### src/rtl/eth_frame_reflector.sv
// Ethernet frame reflector: captures the 12-byte MAC header, optionally filters on
// destination, re-emits (or swaps) the header, then streams the rest of the frame through.
module eth_frame_reflector #(
  parameter string       MODE         = "SWAP",
  parameter logic [47:0] LOCAL_MAC    = 48'h02_00_00_00_00_01,
  parameter bit          FILTER_EN    = 1'b1,
  parameter bit          ACCEPT_BCAST = 1'b1,
  parameter int          COUNT_WIDTH  = 32
) (
  input  logic                   clk,
  input  logic                   reset,
  input  logic [7:0]             rx_tdata,
  input  logic                   rx_tvalid,
  output logic                   rx_tready,
  input  logic                   rx_tlast,
  input  logic                   rx_tuser,
  output logic [7:0]             tx_tdata,
  output logic                   tx_tvalid,
  input  logic                   tx_tready,
  output logic                   tx_tlast,
  output logic                   tx_tuser,
  input  logic                   cfg_enable,
  output logic [COUNT_WIDTH-1:0] cnt_fwd,
  output logic [COUNT_WIDTH-1:0] cnt_filtered,
  output logic [COUNT_WIDTH-1:0] cnt_runt
);

  localparam bit SWAP_MODE = (MODE == "SWAP");
  // Element 5 holds byte 0 (first on the wire).
  localparam logic [5:0][7:0] LMAC = LOCAL_MAC;

  typedef enum logic [1:0] {CAPTURE, EMIT, STREAM, DROP} state_t;

  state_t           state;
  logic [3:0]       idx;
  logic [11:0][7:0] hdr;
  logic             en_lat;
  logic [7:0]       emit_byte;
  logic [7:0]       emit_next;
  logic [3:0]       k;
  logic [2:0]       j;
  logic [47:0]      dst;
  logic             reject;
  logic             rx_fire;
  logic             tx_fire;

  assign rx_fire = rx_tvalid & rx_tready;
  assign tx_fire = tx_tvalid & tx_tready;
  assign dst     = {hdr[0], hdr[1], hdr[2], hdr[3], hdr[4], hdr[5]};
  assign reject  = !en_lat ||
                   (FILTER_EN && !((dst == LOCAL_MAC) || (ACCEPT_BCAST && (dst == '1))));

  // Next header byte to present: byte 0 on entry to EMIT, idx+1 while emitting.
  always_comb begin
    k = 4'd0;
    if (state == EMIT) k = (idx == 4'd11) ? 4'd11 : idx + 4'd1;
    j = 3'(k - 4'd6);
    emit_next = hdr[k];
    if (SWAP_MODE) begin
      if (k < 4'd6) emit_next = hdr[k + 4'd6];
      else          emit_next = LMAC[3'd5 - j];
    end
  end

  always_ff @(posedge clk) begin
    if (reset) begin
      state        <= CAPTURE;
      idx          <= 4'd0;
      en_lat       <= 1'b0;
      emit_byte    <= 8'd0;
      cnt_fwd      <= '0;
      cnt_filtered <= '0;
      cnt_runt     <= '0;
    end else begin
      case (state)
        CAPTURE: if (rx_fire) begin
          hdr[idx] <= rx_tdata;
          if (idx == 4'd0) en_lat <= cfg_enable;
          if (rx_tlast) begin
            cnt_runt <= cnt_runt + COUNT_WIDTH'(1);
            idx      <= 4'd0;
          end else if (idx == 4'd11) begin
            idx <= 4'd0;
            // Byte 11 is not yet in hdr, but neither dst nor the first emitted byte needs it.
            if (reject) begin
              state        <= DROP;
              cnt_filtered <= cnt_filtered + COUNT_WIDTH'(1);
            end else begin
              state     <= EMIT;
              emit_byte <= emit_next;
            end
          end else begin
            idx <= idx + 4'd1;
          end
        end
        EMIT: if (tx_fire) begin
          if (idx == 4'd11) begin
            state <= STREAM;
            idx   <= 4'd0;
          end else begin
            idx       <= idx + 4'd1;
            emit_byte <= emit_next;
          end
        end
        STREAM: if (rx_fire && rx_tlast) begin
          cnt_fwd <= cnt_fwd + COUNT_WIDTH'(1);
          state   <= CAPTURE;
        end
        DROP: if (rx_fire && rx_tlast) state <= CAPTURE;
        default: state <= CAPTURE;
      endcase
    end
  end

  always_comb begin
    rx_tready = 1'b0;
    tx_tvalid = 1'b0;
    tx_tdata  = emit_byte;
    tx_tlast  = 1'b0;
    tx_tuser  = 1'b0;
    if (!reset) begin
      case (state)
        CAPTURE, DROP: rx_tready = 1'b1;
        EMIT:          tx_tvalid = 1'b1;
        STREAM: begin
          tx_tdata  = rx_tdata;
          tx_tvalid = rx_tvalid;
          tx_tlast  = rx_tlast;
          tx_tuser  = rx_tuser;
          rx_tready = tx_tready;
        end
        default: ;
      endcase
    end
  end

endmodule

### config.mk
export PLATFORM = ihp-sg13g2
export DESIGN_NAME = eth_frame_reflector
export DESIGN_NICKNAME = d
export VERILOG_FILES = /design/src/rtl/eth_frame_reflector.sv
export SDC_FILE = /design/constraint.sdc
export NUM_CORES = 1
export LEC_CHECK = 0
export ABC_AREA = 1
export BUFFER_PORTS_ARGS = -buffer_cell sg13g2_buf_2
export CORE_AREA = 20 20 191 194
export CTS_CLUSTER_DIAMETER = 60
export CTS_CLUSTER_SIZE = 7
export DETAILED_ROUTE_END_ITERATION = 16
export DIE_AREA = 0 0 211 214
export PLACE_DENSITY = 0.87
export SYNTH_ARGS = -nofsm -noshare
export SYNTH_HDL_FRONTEND = slang
export SYNTH_SLANG_ARGS = --single-unit
### constraint.sdc
create_clock -name clk -period 4.1 [get_ports clk]
set_clock_uncertainty 0.2 [all_clocks]
set_input_delay 0.41 -clock clk [delete_from_list [all_inputs] [get_ports clk]]
set_output_delay 0.41 -clock clk [all_outputs]
set_load 0.03 [all_outputs]
==> metrics.md, run 1 <==
| Metric | Value |
|---|---|
| Status | `complete, no violations` |
| Synth top cells by count | `240 x nand2_1, 207 x dfrbpq_1, 174 x nor2_1` |
| CP max-delay cell | `dfrbpq_1` |
| Clock sinks | `207` |
| Worst-case hold slack | `90.2 ps` |
| Buf/Inv on CP | `0` |
| Most numerous cell in the Yosys netlist | `nand2_1` |
| Number of hold buffers added after CTS | `0` |
| Largest delay share family, worst path | `simple AND/OR/NAND/NOR gates` |
| I/O pin cnt | `123` |
| CORE AREA | `29000 sq um` |
| Slew margin rel. | `87.9%` |
| CTS HTree Levels | `3` |
| Die area | `45200 sq um` |
| Worst skew pair latency | `290 ps` |
| Metal2 Routed Length | `19500 microns` |
| Clk slew on worst S/H paths | `20 ps` |
| Slew Viols, Final | `0` |
| CP endpoint kind | `register` |
| Period utilization | `61.5%` |
| Seq/Total Area, Yosys | `55.7%` |
| FF-to-FF Start | `state[0]` |
| Root Driver | `buf_8` |
| Fin Setup TNS | `0 ps` |
| CP Data Required Time | `4070 ps` |
| Total wire length | `36200 microns` |
| Worst setup SP type | `register` |
| Drc violations | `0` |
| Netlist cell types | `32` |
| Max-fanout violation count | `0` |
| Worst hold path class | `reg -> reg` |
| Max-Cap Viols | `0` |
| Antenna diode count | `0` |
| Largest net degree at the start of global routing | `9` |
| Area Overhead vs Synth | `23.7%` |
| Worst path cell trace | `nor2_1 -> a21oi_2 -> nand3_1 -> nor3_2 -> nand4_1 -> nor3_2 -> nand4_1 -> nor3_2 -> nand3_1 -> nor2_1 -> nand2_1 -> nor2b_1` |
| Yosys reg bits | `207` |
| Shortest period the worst path allows | `2520 ps` |
| Setup bufs post-CTS | `0` |
| Reg2reg end | `cnt_filtered[31]` |
| Metal4 WL post-DR | `2020 microns` |
| Antenna violations before repair | `0` |
| Worst Path Max Fanout | `6` |
| Antenna Violating Nets Remaining | `0` |
| Top Metal Used | `Metal5` |
| Die width | `211 microns` |
| Tapcells | `0` |
| DR vias | `8956` |
| Hold endpoint | `hdr[65]` |
| First-pass GRT wire length | `56800 microns` |
| Final setup fails | `0` |
| Slew of the pin with the lowest slew margin | `303 ps` |
| WS Path Type | `reg -> reg` |
| Synth Flop Type | `dfrbpq_1` |
| Worst r2r path cells | `12` |
| Share of the synthesized area in the top cell type | `55.7%` |
| Vias in the first global route | `8618` |
| Max Root-Sink Buffers | `3` |
| Worst stage delay on the critical path | `250 ps` |
| Iter 0 DRT Violations | `486` |
| Routed WL per cell | `22.9 microns` |
| Hpwl dp | `27200 microns` |
| TritonCTS clock tree | `built` |
| PostCTS Resize Cnt | `0` |
| Site row count | `45` |
| Fmax | `397 MHz` |
| DR WL Metal3 | `14700 microns` |
| Syn Area/Cell | `15.2 sq um` |
| Synth Instances | `1200` |
| Worst Path Arrival | `2490 ps` |
| Initial Util | `62.8%` |
| Total number of yosys warnings | `1` |
| Top cell type by total area after synthesis | `dfrbpq_1` |
| Gpl congestion | `0.531` |
| CTS buffer count | `39` |
| Via density per instance | `5.66` |
| Height of the chip | `214 microns` |
| Drt first pass iters | `5` |
| Fraction of layout cells with a size suffix above 1 | `12.3%` |
| RSZ-0062 raised after global routing | `no` |
| Min-delay src | `hdr[65]` |
| R2R setup slack | `1580 ps` |
| Final net count | `1596` |
| Hold depth | `2` |
| Fin. Hold Viols | `0` |
| Port Buf Inserts | `122` |
| CP dominant cell by count | `nor3_2` |
| Power density over the cells | `215 nW/um^2` |
| Tot GR Track Use | `10.6%` |
| Worst VDD drop | `10.2 mV` |
| Synth top area cells | `dfrbpq_1 56%, nand2_1 9.6%, nor2_1 6.9%, o21ai_1 6.5%, nor3_1 4.1%` |
| LEAKAGE | `546 nW` |
| Grt ovf | `0` |
| Synth Cell Area | `18200 sq um` |
## layout make-up
cell class	instances	area (sq um)
sequential	207	10100
multi-input combinational	822	6980
fill	1180	6480
clock buffer	41	1660
timing repair buffer	184	1560
tie	207	1500
inverter	120	657
clock inverter	2	12.7
## layer usage
layer,vias to the layer above,GRT usage [%]
Metal5,-,0
Metal4,2,0.318
Metal2,4003,28.6
Metal1,4626,-
Metal3,325,15.1
## cell families (layout without fill, tap and decap cells)
kind of cell	count (synthesis)	count (layout)	share of synthesized area, %
buffers and inverters	170	347	5.88
other	1	207	0.0399
DFF	207	207	55.7
AOI/OAI and AO/OA	199	199	10.1
and+or+nand+nor	614	614	27.5
xor gates and xnor gates	8	8	0.638
muxes	1	1	0.0997
## registers in the layout (all words and copies together) (netlist names)
register	cells
en_lat	1
emit_byte	8
cnt_fwd	32
idx	4
dst	48
cnt_filtered	32
hdr	48
state	2
cnt_runt	32
## worst register-to-register path, stage by stage (launching register included)
cell and delay [ps]:
dfrbpq_1 250, nor2_1 140, a21oi_2 130, nand3_1 250, nor3_2 180, nand4_1 240
nor3_2 180, nand4_1 250, nor3_2 180, nand3_1 170, nor2_1 90, nand2_1 60
nor2b_1 70
## worst max path at each step
| stage | from | endpoint | slack [ps] | cells past startpoint |
|---|---|---|---|---|
| floorplan | reset | cnt_filtered[31] | 1740 | 15 |
| CTS | state[0] | cnt_filtered[31] | 1620 | 12 |
| global route | state[0] | cnt_filtered[31] | 1350 | 12 |
| finish | state[0] | cnt_filtered[31] | 1580 | 12 |
| detailed placement | reset | cnt_filtered[31] | 1420 | 14 |
| global placement | reset | cnt_filtered[31] | 1640 | 14 |
## power by group
| group | switching, mW | internal [mW] |
|---|---|---|
| clock | 0.620 | 1.29 |
| combinational | 0.0902 | 0.0322 |
| sequential | 0.0205 | 2.79 |
| total | 0.731 | 4.12 |
## through the flow
stage               util, %  instance area, sq um  std cells  total power, mW  worst slack [ps]
global route           77.7                 22500       1583             4.95              1350
CTS                    77.7                 22500       1583             4.85              1620
global placement       71.9                 20800       1540             2.94              1640
finish                 77.7                 22500       1583             4.85              1580
floorplan                 -                 19700       1406             2.91              1740
detailed placement     71.9                 20800       1540             2.95              1420
## placed cells by master (no fill, tap or decap), drive strengths merged, types with 12 or more instances in the layout
cell type / n
dfrbpq: 207
buf: 225
nand3: 29
nand4: 21
and2: 12
nor2: 180
o21ai: 131
nand2: 248
a21oi: 56
inv: 122
tiehi: 207
nor3: 93
nor2b: 17
(Power assumes the default switching activity.)
==> run 2: changes to the inputs <==
CORE_AREA = 20 20 207 210   (was 20 20 191 194)
DIE_AREA = 0 0 227 230   (was 0 0 211 214)
PLACE_DENSITY = 0.77   (was 0.87)
clock period = 2.1 ns   (was 4.1 ns; I/O delays follow)
==> run 2 against run 1 <==
Compared with the run above:
- critical path depth increased by 7
- worst setup slack got worse by 1700 ps
- sequential power increased by 95%
- the flow now finishes with violations (negative setup slack)
- worst hold slack got worse by 48 ps
- highest routed layer unchanged
- utilization decreased by 9.7 points
==> metrics.md, run 2 (same netlist as run 1, synthesis figures left out) <==
| Metric | Value |
|---|---|
| Status | `finished with violations` |
| Placed insts | `1578 (+2.5%)` |
| Tot GR Track Use | `9.17% (-1.4 points)` |
| Buf/Inv on CP | `2 (+2)` |
| Antenna diode count | `0 (unchanged)` |
| Initial Util | `52.6% (-10 points)` |
| Worst-case hold slack | `42.2 ps (-48.1 ps)` |
| Clock sinks | `207 (unchanged)` |
| Setup ws final | `-101 ps (-1680 ps)` |
| Fin. Hold Viols | `0 (unchanged)` |
| Power density over the cells | `404 nW/um^2 (+87%)` |
| Largest net degree at the start of global routing | `9 (unchanged)` |
| Drc violations | `0 (unchanged)` |
| CTS HTree Levels | `3 (unchanged)` |
| Worst Path Arrival | `2170 ps (-320 ps)` |
| Fmax | `454 MHz (+15%)` |
| CP max-delay cell | `dfrbpq_2` |
| Largest delay share family, worst path | `simple AND/OR/NAND/NOR gates` |
| Height of the chip | `230 microns (+7.5%)` |
| Total power | `9.49 mW (+96%)` |
| Commonest cells after routing, fill and taps aside | `228 x nand2_1, 207 x tiehi, 206 x dfrbpq_1` |
| Antenna violations before repair | `0 (unchanged)` |
| CP Data Required Time | `2070 ps (-2000 ps)` |
| Site row count | `49 (+8.9%)` |
| Drt first pass iters | `4 (-1)` |
| CP dominant cell by count | `nand2_2` |
| Worst path cell trace | `inv_4 -> nand2_2 -> nand2_2 -> a21oi_2 -> nand2_2 -> nor2_2 -> nand2_2 -> nor3_2 -> nand2_2 -> buf_8 -> nor3_2 -> nand2_2 -> nor3_2 -> nand3_1 -> nor3_2 -> nand3_1 -> nor2b_1 -> nor2_1 -> nor2_1` |
| Final net count | `1696 (+6.3%)` |
| Iter 0 DRT Violations | `473 (-2.7%)` |
| Design Area, Final | `23500 sq um (+4.4%)` |
| Total wire length | `37000 microns (+2.1%)` |
| Most common cell after layout, fill and taps aside | `nand2_1` |
| Worst VDD drop | `3.71 mV (-64%)` |
| First-pass GRT wire length | `56900 microns (+0.13%)` |
| Worst stage delay on the critical path | `210 ps (-40 ps)` |
| RSZ-0062 raised after global routing | `yes` |
| Die area | `52200 sq um (+16%)` |
| Port Buf Inserts | `122 (unchanged)` |
| Area Overhead vs Synth | `29.2%` |
| Worst setup SP type | `register` |
| Max-Cap Viols | `0 (unchanged)` |
| Fraction of layout cells with a size suffix above 1 | `14.9% (+2.7 points)` |
| Worst Path Max Fanout | `4 (-2)` |
| Die width | `227 microns (+7.6%)` |
| Clk slew on worst S/H paths | `20 ps (about the same)` |
| Routed WL per cell | `21.9 microns (-4.1%)` |
| Via density per instance | `5.39 (-4.7%)` |
| Grt ovf | `0 (unchanged)` |
| Worst hold path class | `in -> reg` |
| Filler instances | `1665 (+41%)` |
| CP endpoint kind | `register` |
| DR vias | `9087 (+1.5%)` |
| Hpwl dp | `27600 microns (+1.3%)` |
| Placed cell areas | `21200 sq um (+1.6%)` |
| CTS buffer count | `39 (unchanged)` |
| Worst skew pair latency | `290 ps (about the same)` |
| CORE AREA | `34600 sq um (+19%)` |
| I/O pin cnt | `123 (unchanged)` |
| WS Path Type | `reg -> reg` |
| Final setup fails | `6 (+6)` |
| Gpl congestion | `0.537 (+1.0%)` |
| LEAKAGE | `828 nW (+52%)` |
| Max-fanout violation count | `0 (unchanged)` |
| Final Non-Filler Cells | `1686 (+6.5%)` |
| Period utilization | `105% (+43 points)` |
| Tapcells | `0 (unchanged)` |
| Antenna Violating Nets Remaining | `0 (unchanged)` |
| Failing checks | `negative setup slack` |
| Slew margin rel. | `85.6% (-2.3 points)` |
| Root Driver | `buf_8` |
| Max Root-Sink Buffers | `3 (unchanged)` |
| Shortest period the worst path allows | `2200 ps (-321 ps)` |
| Slew Viols, Final | `0 (unchanged)` |
| Slew of the pin with the lowest slew margin | `361 ps (+57.3 ps)` |
| TritonCTS clock tree | `built` |
| Vias in the first global route | `8780 (+1.9%)` |
[run 2: layout make-up]
class	count	area, sq um	area share [%]
Clock inverter	2	12.7	0.0540
Tie cell	207	1500	6.39
Sequential cell	207	10100	43.2
Multi-Input combinational cell	822	7130	30.3
Clock buffer	44	1690	7.17
Timing Repair Buffer	284	2360	10.0
Inverter	120	679	2.89
[run 2: worst paths after layout]
path | from | end | slack (ps) | depth (start not counted)
max | state[1] | cnt_fwd[22] | -100 | 19
min | rx_tdata[7] | hdr[63] | 40 | 3
max reg2reg | state[1] | cnt_fwd[22] | -100 | 19
min reg2reg | hdr[75] | hdr[75] | 90 | 2
[run 2: worst register-to-register path, stage delays in order (launching register included)]
cell,delay (ps)
dfrbpq_2,210
inv_4,40
nand2_2,40
nand2_2,50
a21oi_2,80
nand2_2,70
nor2_2,90
nand2_2,80
nor3_2,120
nand2_2,100
buf_8,90
nor3_2,110
nand2_2,60
nor3_2,70
nand3_1,140
nor3_2,180
nand3_1,130
nor2b_1,120
nor2_1,50
nor2_1,40
[run 2: what timing repair did]
action	4_1_cts	5_1_grt
pin swaps	2	24
gates resized for setup	0	43
hold buffers	3	0
hold endpoints to repair	3	0
setup buffers	12	52
setup endpoints to repair	1	39
[run 2: through the flow]
stage               TNS (ps)  setup slack, ps  util [%]
floorplan               -161            -36.7         -
global placement           0             32.9      61.2
detailed placement     -58.1            -48.1      61.2
CTS                        0             3.48      66.5
global route           -2810             -248      68.0
finish                  -439             -101      68.0
[run 2: report_power, final]
group | internal, mW | switching, mW
Clock | 2.54 | 1.22
Sequential | 5.45 | 0.0397
Combinational | 0.0682 | 0.172
Total | 8.06 | 1.43
[run 2: metal layers]
layer	track usage (%)	wire length, microns	up-vias
Metal1	-	-	4837
Metal4	0.258	1580	8
Metal5	0	43	-
Metal3	13.8	15600	225
Metal2	23.9	19800	4017
==> run 3: changes to the inputs <==
ABC_AREA = default   (was 1)
CORE_AREA = 20 20 211 214   (was 20 20 207 210)
DIE_AREA = 0 0 231 234   (was 0 0 227 230)
==> run 3 against run 2 <==
Compared with the run above:
- the flow now finishes without violations
- first-iteration DRC count is 29% lower
- utilization down 2.7 points
- sequential share of layout area hardly changed
- design area stayed put
- total power increased by 0.67%
- die area up 3.5%
- non-clock buffer count fell by 76
- via count down 13%
- count of clock-buffer cells in the layout is 1 lower
- register-to-register slack improved by 280 ps
==> metrics.md, run 3 <==
| Metric | Value |
|---|---|
| CORE AREA | `36000 sq um (+4.1%)` |
| I/O pin cnt | `123 (unchanged)` |
| Design Area, Final | `23500 sq um (unchanged)` |
| Grt ovf | `0 (unchanged)` |
| Final setup fails | `0 (-6)` |
| Initial Util | `53.0% (+0.37 points)` |
| RSZ-0062 raised after global routing | `no` |
| Shortest period the worst path allows | `1950 ps (-247 ps)` |
| Worst setup SP type | `input port` |
| TritonCTS clock tree | `built` |
| Syn Area/Cell | `18.7 sq um (+23%)` |
| PostCTS Resize Cnt | `0 (unchanged)` |
| Synth Cell Area | `19100 sq um (+4.9%)` |
| Metal2 Routed Length | `19500 microns (-1.8%)` |
| CP Data Required Time | `2060 ps (about the same)` |
| Yosys reg bits | `207 (unchanged)` |
| Worst r2r path cells | `7 (-12)` |
| Total number of yosys warnings | `1 (unchanged)` |
| Iter 0 DRT Violations | `338 (-29%)` |
| Comb power frac | `2.5% (about the same)` |
| Via density per instance | `5.60 (+4.0%)` |
| Fin Setup TNS | `0 ps (+439 ps)` |
| Drc violations | `0 (unchanged)` |
| Max Root-Sink Buffers | `3 (unchanged)` |
| Total power | `9.55 mW (+0.67%)` |
| Height of the chip | `234 microns (+1.7%)` |
| Hpwl dp | `26900 microns (-2.6%)` |
| Port Buf Inserts | `122 (unchanged)` |
| Seq pwr share | `57.5% (-0.3 points)` |
| Max-Cap Viols | `0 (unchanged)` |
| Fmax | `512 MHz (+13%)` |
| Slew Viols, Final | `0 (unchanged)` |
| Routed WL per cell | `25.1 microns (+14%)` |
| Core Util, Final | `65.3% (-2.7 points)` |
| First-pass GRT wire length | `55500 microns (-2.5%)` |
| WS Path Type | `in -> reg` |
| Worst Path Arrival | `1920 ps (-250 ps)` |
| Gpl congestion | `0.542 (+0.89%)` |
| Die area | `54100 sq um (+3.5%)` |
| Worst skew pair latency | `290 ps (about the same)` |
| Area Overhead vs Synth | `23.2%` |
| Clock share of power | `40.0% (+0.4 points)` |
| Clk slew on worst S/H paths | `20 ps (about the same)` |
| Slew margin rel. | `85.1% (-0.52 points)` |
| Hold depth | `4 (+1)` |
| DR WL Metal3 | `15100 microns (-3.1%)` |
| Commonest cells after routing, fill and taps aside | `207 x dfrbpq_1, 207 x tiehi, 138 x mux2_1` |
| Die width | `231 microns (+1.8%)` |
| Worst VDD drop | `8.30 mV (+120%)` |
| CP endpoint kind | `register` |
| Metal4 WL post-DR | `823 microns (-48%)` |
| Netlist cell types | `37 (+16%)` |
| Period utilization | `93.0% (-12 points)` |
| Max-fanout violation count | `0 (unchanged)` |
| Synth Instances | `1023 (-15%)` |
| Site row count | `50 (+2.0%)` |
| Most numerous cell in the Yosys netlist | `dfrbpq_1` |
| Synth top area cells | `dfrbpq_1 53%, mux2_1 13%, nor2_1 4.7%, xnor2_1 3.6%, nand4_1 2.3%` |
| DR vias | `7902 (-13%)` |
| Power density over the cells | `406 nW/um^2 (+0.67%)` |
| Slew of the pin with the lowest slew margin | `374 ps (+13.1 ps)` |
| Root Driver | `buf_8` |
| Antenna violations before repair | `0 (unchanged)` |
| R2R setup slack | `180 ps (+280 ps)` |
| CTS buffer count | `40 (+2.6%)` |
| LEAKAGE | `921 nW (+11%)` |
| Share of the synthesized area in the top cell type | `53.1% (-2.6 points)` |
| Antenna Violating Nets Remaining | `0 (unchanged)` |
| Tot GR Track Use | `8.66% (-0.51 points)` |
| Tapcells | `0 (unchanged)` |
| Antenna diode count | `0 (unchanged)` |
| Total wire length | `35400 microns (-4.4%)` |
| Largest net degree at the start of global routing | `9 (unchanged)` |
| Sw power | `1.41 mW (-1.3%)` |
| Placed cell areas | `21600 sq um (+2.0%)` |
| Seq/Total Area, Yosys | `53.1% (-2.6 points)` |
| Drt first pass iters | `4 (unchanged)` |
| Clock sinks | `207 (unchanged)` |
| Net Sw Frac | `14.8% (-0.29 points)` |
| Final net count | `1420 (-16%)` |
| Worst hold path class | `in -> reg` |
| P_int | `8.14 mW (+1.0%)` |
| CTS HTree Levels | `3 (unchanged)` |
| Worst Path Max Fanout | `8 (+4)` |
| Synth Flop Type | `dfrbpq_1` |
| Fin. Hold Viols | `0 (unchanged)` |
| Top cell type by total area after synthesis | `dfrbpq_1` |
| Worst-case hold slack | `16.8 ps (-25.3 ps)` |
| Vias in the first global route | `8078 (-8.0%)` |
| Fraction of layout cells with a size suffix above 1 | `12.8% (-2.2 points)` |
| Status | `complete, no violations` |
| Synth top cells by count | `207 x dfrbpq_1, 138 x mux2_1, 124 x nor2_1` |
==> run 3: cells by family after synthesis <==
family	after synthesis	synth area share [%]
compound gates	68	3.55
xor+xnor	61	4.64
buf+inv	120	4.64
flops	207	53.1
mux	139	13.3
other cells	1	0.0380
simple gates	427	20.7
==> run 3: timing repair <==
item / CTS / global route
hold endpoints to repair: 30 / 0
endpoints found under the setup margin: 0 / 1
setup buffers: 0 / 3
hold buffers: 10 / 0
==> run 3: layer usage <==
layer	part of all wire (%)	vias to the layer above	track usage, %
Metal2	55	3515	22.5
Metal5	0	-	0
Metal3	43	136	13.1
Metal1	-	4251	-
Metal4	2.3	0	0.0814
==> run 3: worst max-delay path: stages <==
cell and delay [ps]:
dlygate4sd3_1 370, buf_2 120, or2_1 150, nor4_2 280
nand4_1 380, nor4_1 230, xnor2_1 140, nor2_1 50
==> run 3: path summary, 6_finish.rpt <==
path,start,endpoint
setup / recovery,reset,cnt_runt[31]
hold / removal,rx_tlast,cnt_runt[0]
setup reg to reg,cnt_filtered[4],cnt_filtered[12]
hold reg to reg,en_lat,en_lat
==> run 3: final cells by class <==
| class | count | area (sq um) |
|---|---|---|
| Clock inverter | 4 | 21.8 |
| Timing Repair Buffer | 208 | 1830 |
| Tie cell | 207 | 1500 |
| Clock buffer | 43 | 1710 |
| Sequential cell | 207 | 10100 |
| Inverter | 46 | 250 |
| Multi-Input combinational cell | 695 | 8050 |
| Fill cell | 1729 | 12500 |
==> run 3: through the flow <==
stage          std cells  setup WS [ps]
2_1_floorplan       1229            335
3_3_place_gp        1350            187
3_5_place_dp        1350            188
4_1_cts             1407            145
5_1_grt             1410           11.7
6_report            1410            146
==> run 3: power groups by stage <==
stage	Sequential, mW	Combinational [mW]	Clock, mW
final	5.50	0.239	3.82
after global placement	5.53	0.216	0
after global routing	5.50	0.267	4.01
after floorplan	5.52	0.162	0
after detailed placement	5.54	0.220	0
after CTS	5.49	0.233	3.85
